`config.mk`:
```
export PLATFORM = asap7
export DESIGN_NAME = slice_index_sequencer
export DESIGN_NICKNAME = d
export VERILOG_FILES = /design/src/rtl/slice_index_sequencer.sv
export SDC_FILE = /design/constraint.sdc
export NUM_CORES = 1
export LEC_CHECK = 0
export BUFFER_PORTS_ARGS = -buffer_cell BUFx3_ASAP7_75t_R
export CELL_PAD_IN_SITES_DETAIL_PLACEMENT = 0
export CELL_PAD_IN_SITES_GLOBAL_PLACEMENT = 1
export CORE_MARGIN = 2
export CORE_UTILIZATION = 26
export CORNER = TC
export CTS_CLUSTER_DIAMETER = 20
export DETAILED_ROUTE_END_ITERATION = 6
export GPL_TIMING_DRIVEN = 0
export PLACE_DENSITY_LB_ADDON = 0.1
export SYNTH_ARGS = -nofsm -noshare
export SYNTH_HDL_FRONTEND = slang
export SYNTH_HIERARCHICAL = 1
export SYNTH_MINIMUM_KEEP_SIZE = 0
export SYNTH_SLANG_ARGS = --single-unit
```
`constraint.sdc`:
```
# times in ps, capacitances in fF
create_clock -name clock -period 1241 [get_ports clock]
set_clock_uncertainty 10 [all_clocks]
set_input_delay 62.05 -clock clock [delete_from_list [all_inputs] [get_ports clock]]
set_output_delay 62.05 -clock clock [all_outputs]
set_load 0.5 [all_outputs]
```
`src/rtl/slice_index_sequencer.sv`:
```
// Operand-index sequencer: walks three source lanes and one destination lane
// through a strided slice, one element per non-stalled cycle.

module slice_index_sequencer_lane #(
  parameter int W = 8
) (
  input  logic         clock,
  input  logic         reset,
  input  logic         load,
  input  logic         adv,
  input  logic [W:0]   base,
  input  logic [W-1:0] stride,
  output logic [W:0]   cur_q
);
  logic [W-1:0] stride_q;
  logic [W:0]   cur_d;

  // The valid bit rides along untouched; only the index part advances and wraps.
  always_comb begin
    cur_d = cur_q;
    if (load)     cur_d = base;
    else if (adv) cur_d = {cur_q[W], cur_q[W-1:0] + stride_q};
  end

  always_ff @(posedge clock or negedge reset) begin
    if (!reset) begin
      cur_q    <= '0;
      stride_q <= '0;
    end else begin
      cur_q <= cur_d;
      if (load) stride_q <= stride;
    end
  end
endmodule

module slice_index_sequencer #(
  parameter int WIDTH_IDX = 8,
  parameter int WIDTH_LEN = 8
) (
  input  logic                 clock,
  input  logic                 reset,
  input  logic                 I_Req,
  output logic                 O_Ready,
  input  logic                 I_Stall,
  input  logic [WIDTH_IDX:0]   I_Src1_Base,
  input  logic [WIDTH_IDX:0]   I_Src2_Base,
  input  logic [WIDTH_IDX:0]   I_Src3_Base,
  input  logic [WIDTH_IDX:0]   I_Dst_Base,
  input  logic [WIDTH_IDX-1:0] I_Stride_Src,
  input  logic [WIDTH_IDX-1:0] I_Stride_Dst,
  input  logic [WIDTH_LEN-1:0] I_Slice_Len,
  output logic [WIDTH_IDX:0]   O_Idx1,
  output logic [WIDTH_IDX:0]   O_Idx2,
  output logic [WIDTH_IDX:0]   O_Idx3,
  output logic [WIDTH_IDX:0]   O_Dst,
  output logic [WIDTH_LEN-1:0] O_Slice_Len,
  output logic                 O_Last,
  output logic                 O_Busy
);
  localparam int NUM_LANES = 4;
  localparam logic ST_IDLE = 1'b0;
  localparam logic ST_RUN  = 1'b1;

  logic                 state_q, state_d;
  logic [WIDTH_LEN-1:0] cnt_q, cnt_d;
  logic [WIDTH_LEN-1:0] len_q, len_d;
  logic                 run, issue, last, accept, adv;

  logic [NUM_LANES-1:0][WIDTH_IDX:0]   base_w, cur_w, out_w;
  logic [NUM_LANES-1:0][WIDTH_IDX-1:0] stride_w;

  assign run     = (state_q == ST_RUN);
  assign issue   = run & ~I_Stall;
  assign last    = run & (cnt_q == '0);
  assign O_Ready = ~run | (issue & last);
  assign accept  = I_Req & O_Ready;
  assign adv     = issue & ~last;

  assign base_w   = {I_Dst_Base, I_Src3_Base, I_Src2_Base, I_Src1_Base};
  assign stride_w = {I_Stride_Dst, I_Stride_Src, I_Stride_Src, I_Stride_Src};

  for (genvar l = 0; l < NUM_LANES; l++) begin : g_lane
    slice_index_sequencer_lane #(.W(WIDTH_IDX)) u_lane (
      .clock  (clock),
      .reset  (reset),
      .load   (accept),
      .adv    (adv),
      .base   (base_w[l]),
      .stride (stride_w[l]),
      .cur_q  (cur_w[l])
    );
    // Lanes keep their last index in IDLE, but never advertise it as valid.
    assign out_w[l] = {cur_w[l][WIDTH_IDX] & run, cur_w[l][WIDTH_IDX-1:0]};
  end

  assign O_Idx1      = out_w[0];
  assign O_Idx2      = out_w[1];
  assign O_Idx3      = out_w[2];
  assign O_Dst       = out_w[3];
  assign O_Slice_Len = run ? len_q : '0;
  assign O_Last      = last;
  assign O_Busy      = run;

  // A last-element issue with a pending request reloads directly: no IDLE bubble.
  always_comb begin
    state_d = state_q;
    cnt_d   = cnt_q;
    len_d   = len_q;
    if (accept) begin
      state_d = ST_RUN;
      cnt_d   = I_Slice_Len;
      len_d   = I_Slice_Len;
    end else if (issue & last) begin
      state_d = ST_IDLE;
    end else if (adv) begin
      cnt_d = cnt_q - 1'b1;
    end
  end

  always_ff @(posedge clock or negedge reset) begin
    if (!reset) begin
      state_q <= ST_IDLE;
      cnt_q   <= '0;
      len_q   <= '0;
    end else begin
      state_q <= state_d;
      cnt_q   <= cnt_d;
      len_q   <= len_d;
    end
  end
endmodule

```
== After elaboration in Yosys (flattened, before gate mapping) ==
Cells that the tools add are included.

* Word-level logic and storage cells: 50
* Output and inout port bits: 47
* Register bits after elaboration: 69
* Input bits: 64

* Mux-type cells: 14
* Bitwise operators: 13
* Reductions and logical operators: 4
* Equality and inequality tests: 1
* Add/subtract/negate cells: 5

{| class="wikitable"
|+ Operators by type and width
! kind !! count
|-
| $mux 8 || 8
|-
| $mux 9 || 4
|-
| $add 8x8->8 || 4
|-
| $and 1x1->1 || 9
|-
| $logic_not 8->1 || 1
|-
| $sub 8x1->8 const B || 1
|-
| $reduce_bool 2->1 || 2
|-
| $not 1->1 || 3
|-
| $mux 1 || 2
|-
| $ne 2x2->1 const B || 1
|-
| $reduce_and 2->1 || 1
|-
| $or 1x1->1 || 1
|}

== Logic depth before layout (Yosys ltp) ==
* Depth after elaboration: 7
* Mapped depth: 10
* Depth with buffers taken out: 8

== Modules after synthesis ==
Netlist, hierarchy kept.

{| class="wikitable"
|+ Modules (own cells, without submodules)
! module !! cells an instance !! instances !! area each (µm²) !! sequential area each (µm²)
|-
| slice_index_sequencer_lane || 130 || 4 || 17.525 || 6.444
|-
| slice_index_sequencer || 104 || 1 || 14.770 || 6.444
|}

== Worst setup path after synthesis ==
OpenSTA, ideal clock, no wires.

* Kind: register to register
* Start point: reg cnt_q[0]
* End point: reg g_lane[0].u_lane.cur_q[4]
* Slack: 813.0 ps
* Data required time: 1222.4 ps
* Clock period less this slack: 428.0 ps
* Path buffers: 2
* Arrival: 409.4 ps
* Library setup time: 8.6 ps
* Stages on the path, launching flop included: 10
* Path through: DFFASRHQNx1 AND4x2 AO31x2 NAND2x2 BUFx3 INVx1 INVx1 BUFx3 OA211x2 AO21x1

* Longest elaborated chain between the ends: 6
* Elaborated cells between the ends (all ways): 9
* Those cells by class: mux (1); bitwise (6); reduce/logical (2)

{| class="wikitable"
|+ RTL lines
! what !! RTL line !! text
|-
| start, declared || 65 || <nowiki>logic [WIDTH_LEN-1:0] cnt_q, cnt_d;</nowiki>
|-
| start signal, assigned || 127 || <nowiki>cnt_q <= cnt_d;</nowiki>
|-
| $logic_not 8->1 * || 74 || <nowiki>assign last = run & (cnt_q == '0);</nowiki>
|-
| $and 1x1->1 * || 74 ||
|-
| $and 1x1->1 * || 75 || <nowiki>assign O_Ready = ~run | (issue & last);</nowiki>
|-
| $or 1x1->1 * || 75 ||
|-
| $and 1x1->1 * || 76 || <nowiki>assign accept = I_Req & O_Ready;</nowiki>
|-
| via accept || 67 || <nowiki>logic run, issue, last, accept, adv;</nowiki>
|-
| $mux 9 or $reduce_bool 2->1 (tied branches) || -- ||
|-
| end signal, assigned || 30 || <nowiki>cur_q <= cur_d;</nowiki>
|-
| end, declared || 13 || <nowiki>output logic [W:0] cur_q</nowiki>
|}

Mark *: on every way through the listed nets, which the timed path passes. The rest lies on a longest branch. The select of a mux whose other input is x is not followed.
A chain may end at the register's enable or synchronous reset.

== Worst setup path in the final report ==
* Start point: reg cnt_q[0]
* End point: reg g_lane[2].u_lane.cur_q[4]

* Longest elaborated chain between the ends: 6
* Elaborated cells between the ends (all ways): 9
* Those cells by class: mux (1); bitwise (6); reduce/logical (2)

{| class="wikitable"
|+ RTL lines
! what !! RTL line
|-
| $logic_not 8->1 * || 74
|-
| $and 1x1->1 * || 74
|-
| $and 1x1->1 * || 75
|-
| $or 1x1->1 * || 75
|-
| $and 1x1->1 * || 76
|-
| via accept || 67
|-
| $mux 9 or $reduce_bool 2->1 (tied branches) || --
|-
| end signal, assigned || 30
|-
| end, declared || 13
|}

Marked as above.

==> results.txt <==
The flow ran to the end, and the final reports show no timing, DRC or antenna violations. The number of clock sinks is 85. Of the total power, registers draw 31.4%.

The clock tree synthesis step divided the H-tree into 3 levels. The maximum number of pins on one net before global-route repair came out at 86. The dominant combinational cell family by area after synthesis is compound AO/OA/AOI/OAI gates. Cells with a size suffix above 1 make up 41.1% of the layout.

Across the VDD grid, the largest voltage drop is 0.719 mV. The min-delay analysis places its worst path in the category input pin to asynchronous set/reset pin. The layout net count came out at 920.

For this run the aggregate overflow at the end of global routing stands at 0. The number of different library cells used by synthesis comes to 38. The share of the synthesized area in compound gates (AO/OA/AOI/OAI) is a little under a quarter. The M3 wirelength from detailed routing is 1100 µm. In this run the tool buffered the top-level ports with around 110 buffer cells. The proportion of register bits with asynchronous set or reset after synthesis came out at 100%.

The residual DRC count is 0. Based on the critical path, the design can be clocked at up to 1910 MHz. The synthesis-stage register bit count came out at between 80 and 90. The total negative slack came out at 0 ps. The clock network fraction of design power came out at 15.4%. For this run, the number of Yosys warnings is 36. The most critical setup path has its startpoint at cnt_q[0]. The placeable core area is 320 µm². In this run the deepest clock path goes through 2 buffers. The number of cell instances on the worst register-to-register path came out at 9. The commonest register cell after synthesis is DFFASRHQNx1_ASAP7_75t_R. The slew of the pin with the lowest slew margin came out at 223 ps. The final critical-path share of the clock period came out at 42.3%. At the worst endpoint, the required time is around 1300 ps.

The congestion estimate from routability-driven global placement came to 0.519. Net switching is 35.9% of the power. The largest fanout of any net on the critical path came out at 28. Summing over every cut layer, the via total after detailed routing is about 6600. Post-CTS repair changed the size of 0 cells. The initial standard-cell utilization of the core came out at 26.5%. The post-route worst setup slack is 716 ps. The timing endpoint of the critical path is g_lane[2].u_lane/cur_q[4]. The initial detailed-routing violation count is 163.

The multi-input gate area in the final layout came out at 46.1 µm². Registers take 32.2 µm². TritonCTS built the clock tree.

The wire length of the first global-routing pass came out at 3500 µm. The worst register-to-register path ends at g_lane[2].u_lane/cur_q[4]. The kind of launch point of the worst setup path is a flop. The detailed-placement wirelength estimate came out at 1740 µm. For flop-to-flop paths, the worst setup slack is 716 ps. The net switching power came out at 0.138 mW. Setup repair after global routing left no endpoint under its margin.

The leakage power total is 84.8 nW. The number of filler instances in the final layout is 1589. The area growth from synthesis to layout is 25.2%. The number of routed nets with antenna violations came out at 0. For this run, the number of standard cells in the final layout without fillers is 988. Prior to clock tree synthesis, the placed netlist has a worst setup slack of slightly above 700 ps. The worst pin sits at a relative slew slack of 30.4%.

The overall track demand over capacity in global routing is between 5 and 6%. The startpoint-to-endpoint class of the critical path is flop to flop. The cell-internal power is 0.246 mW. The share of synthesized cell area in full adder, half adder and majority cells is under 10%. The post-synthesis sequential area ratio is 38.0%. The data arrival time of the critical path is 578 ps.

The total length of routed M4 wires is 156 µm. Measured along the y axis, the die boundary spans 22.1 µm. Dividing the detail-routed via count by the number of cells gives around 6.7. Summing every instance area after synthesis gives 84.9 µm². The highest metal layer carrying signal wires in the routed design is M5. The width of the die is roughly 22 µm. The post-CTS setup buffer count is 0.

The clock latency reported for the late side of the worst-skew pair is 68 ps. Max-cap violations in this run came to 0. STA classifies the critical path endpoint as a flop. The cell at the root of the clock tree is BUFx4_ASAP7_75t_R. The average routed wire per standard cell is 2.33 µm.

The number of antenna diodes in the final layout is 0. The hold violation count in the final report was 0. The mean cell area of the mapped netlist is 0.136 µm². In this run the critical register-to-register path is launched from cnt_q[0].

In the final routing, the length of wire on M2 measures roughly 940 µm. The hold buffer count at CTS is 22. The number of clock buffers inserted by TritonCTS is 9. The final count of negative-setup-slack endpoints is 0.

The cell area after placement is 102 µm². The power density over the cells is approximately 3600 nW/µm². After clock tree synthesis, the clock-pin slew on the worst setup and hold paths is 27 ps. At the end of the flow the core is filled with cells to approximately a third. The xor/xnor share of the synthesized area is 5.46%. In this run, placement finished with an instance count of 945. The floorplan has 66 rows. The number of max-slew violations in the final report is 0. Of the total synthesized cell area, the portion taken by AND, OR, NAND and NOR gates is 23.3%. The via count of the first global-routing pass is 6334. The number of optimization iterations in the first detailed-route pass came out at 3. The wire length reported by the detailed router came out at 2310 µm. The area enclosed by the die boundary came out at 487 µm².

Combinational logic burns around 53% of the power. The number of placed I/O pins is between 100 and 150. The final non-filler cell area came out at 106 µm². The clock period minus worst slack is between 500 and 600 ps.

The synthesized instance count is 624.
## metrics by stage
step	hold slack, ps	power [mW]
3_3_place_gp	59.1	0.325
4_1_cts	0.434	0.387
5_1_grt	0.963	0.401
2_1_floorplan	30.9	0.279
6_report	4.65	0.384
3_5_place_dp	60.0	0.327
## worst min path at each step
| stage | start | endpoint | slack [ps] | cells after the start |
|---|---|---|---|---|
| 3_5_place_dp | g_lane[3].u_lane/cur_q[8] | g_lane[3].u_lane/cur_q[8] | 60 | 2 |
| 3_3_place_gp | g_lane[1].u_lane/cur_q[8] | g_lane[1].u_lane/cur_q[8] | 59 | 2 |
| 2_1_floorplan | reset | O_Busy | 31 | 0 |
| 5_1_grt | I_Dst_Base[7] | g_lane[3].u_lane/cur_q[7] | 1 | 3 |
| 6_report | reset | len_q[7] | 5 | 2 |
| 4_1_cts | I_Stride_Src[2] | g_lane[0].u_lane/stride_q[2] | 0.4 | 2 |
## worst max-delay path, stage by stage (launching register included)
cell and delay [ps]:
DFFASRHQNx1_ASAP7_75t_R 82, AND4x2_ASAP7_75t_R 52, AO31x2_ASAP7_75t_R 31, NAND2x2_ASAP7_75t_R 19
BUFx3_ASAP7_75t_R 32, INVx1_ASAP7_75t_R 99, INVx1_ASAP7_75t_R 71, BUFx3_ASAP7_75t_R 47
OA211x2_ASAP7_75t_R 43, AO21x1_ASAP7_75t_R 23
## routing by layer
| metal | global-route usage, % | up-vias |
|---|---|---|
| M1 | - | 2488 |
| M5 | 1.78 | 0 |
| M2 | 12.8 | 3747 |
| M7 | 0 | - |
| M6 | 0 | 0 |
| M3 | 11.3 | 260 |
| M4 | 2.00 | 80 |
## power groups by stage
| stage | clock network, mW | logic [mW] | registers [mW] |
|---|---|---|---|
| 2_1_floorplan | 0 | 0.160 | 0.119 |
| 3_3_place_gp | 0 | 0.203 | 0.122 |
| 3_5_place_dp | 0 | 0.204 | 0.123 |
| 4_1_cts | 0.0606 | 0.206 | 0.120 |
| 5_1_grt | 0.0632 | 0.216 | 0.122 |
| 6_report | 0.0589 | 0.204 | 0.120 |
## state kept, by name (all words and copies together) (netlist names)
register and cells:
g_lane.u_lane/cur_q 36, g_lane.u_lane/stride_q 32, cnt_q 8, len_q 8
O_Busy 1
## area by class of cell
cell class	count	share of cell area [%]
Inverter	79	3.26
Sequential cell	85	30.3
Buffer	30	2.66
Tap cell	132	3.62
Clock buffer	14	1.80
Tie cell	85	3.50
Timing Repair Buffer	137	11.4
Clock inverter	1	0.0823
Multi-Input combinational cell	425	43.4
## cells by family after synthesis
group,count (synthesis)
other,5
and+or+nand+nor,211
DFF,85
xor gates and xnor gates,28
AOI/OAI and AO/OA,174
adders and majority gates,12
buffers and inverters,109
## synth_stat cells (5+ instances only)
| master | number | area share (%) |
|---|---|---|
| OR4x1_ASAP7_75t_R | 12 | 1.4 |
| TIEHIx1_ASAP7_75t_R | 5 | 0.26 |
| DFFASRHQNx1_ASAP7_75t_R | 85 | 38 |
| AND5x1_ASAP7_75t_R | 6 | 0.82 |
| AND3x1_ASAP7_75t_R | 26 | 2.7 |
| OAI21x1_ASAP7_75t_R | 16 | 2.2 |
| BUFx6f_ASAP7_75t_R | 7 | 1.2 |
| AND2x2_ASAP7_75t_R | 53 | 5.5 |
| AO21x2_ASAP7_75t_R | 16 | 1.9 |
| AO21x1_ASAP7_75t_R | 67 | 6.9 |
| OA211x2_ASAP7_75t_R | 32 | 4.4 |
| XOR2x2_ASAP7_75t_R | 8 | 1.5 |
| XNOR2x2_ASAP7_75t_R | 10 | 1.9 |
| OA22x2_ASAP7_75t_R | 12 | 2.1 |
| OR3x1_ASAP7_75t_R | 24 | 2.5 |
| INVx1_ASAP7_75t_R | 78 | 4.0 |
| MAJx2_ASAP7_75t_R | 8 | 1.2 |
| AOI21x1_ASAP7_75t_R | 7 | 0.96 |
| BUFx3_ASAP7_75t_R | 9 | 0.93 |
| BUFx2_ASAP7_75t_R | 14 | 1.2 |
| XNOR2x1_ASAP7_75t_R | 10 | 2.1 |
| OR2x2_ASAP7_75t_R | 9 | 0.93 |
| NOR2x1_ASAP7_75t_R | 42 | 4.3 |
| NAND3x1_ASAP7_75t_R | 8 | 1.5 |
| NAND2x1_ASAP7_75t_R | 19 | 2.0 |
## cell usage in the layout, fill, tap and decap left out, types with 10 or more instances in the layout
cell	netlist	final
BUFx3_ASAP7_75t_R	9	118
DFFASRHQNx1_ASAP7_75t_R	85	85
TIEHIx1_ASAP7_75t_R	5	85
INVx1_ASAP7_75t_R	78	78
AO21x1_ASAP7_75t_R	67	67
AND2x2_ASAP7_75t_R	53	53
NOR2x1_ASAP7_75t_R	42	42
BUFx2_ASAP7_75t_R	14	40
OA211x2_ASAP7_75t_R	32	32
AND3x1_ASAP7_75t_R	26	26
OR3x1_ASAP7_75t_R	24	24
NAND2x1_ASAP7_75t_R	19	19
AO21x2_ASAP7_75t_R	16	16
OAI21x1_ASAP7_75t_R	16	16
OA22x2_ASAP7_75t_R	12	12
OR4x1_ASAP7_75t_R	12	12
XNOR2x1_ASAP7_75t_R	10	10
XNOR2x2_ASAP7_75t_R	10	10
Power figures use the tool's default switching activity.
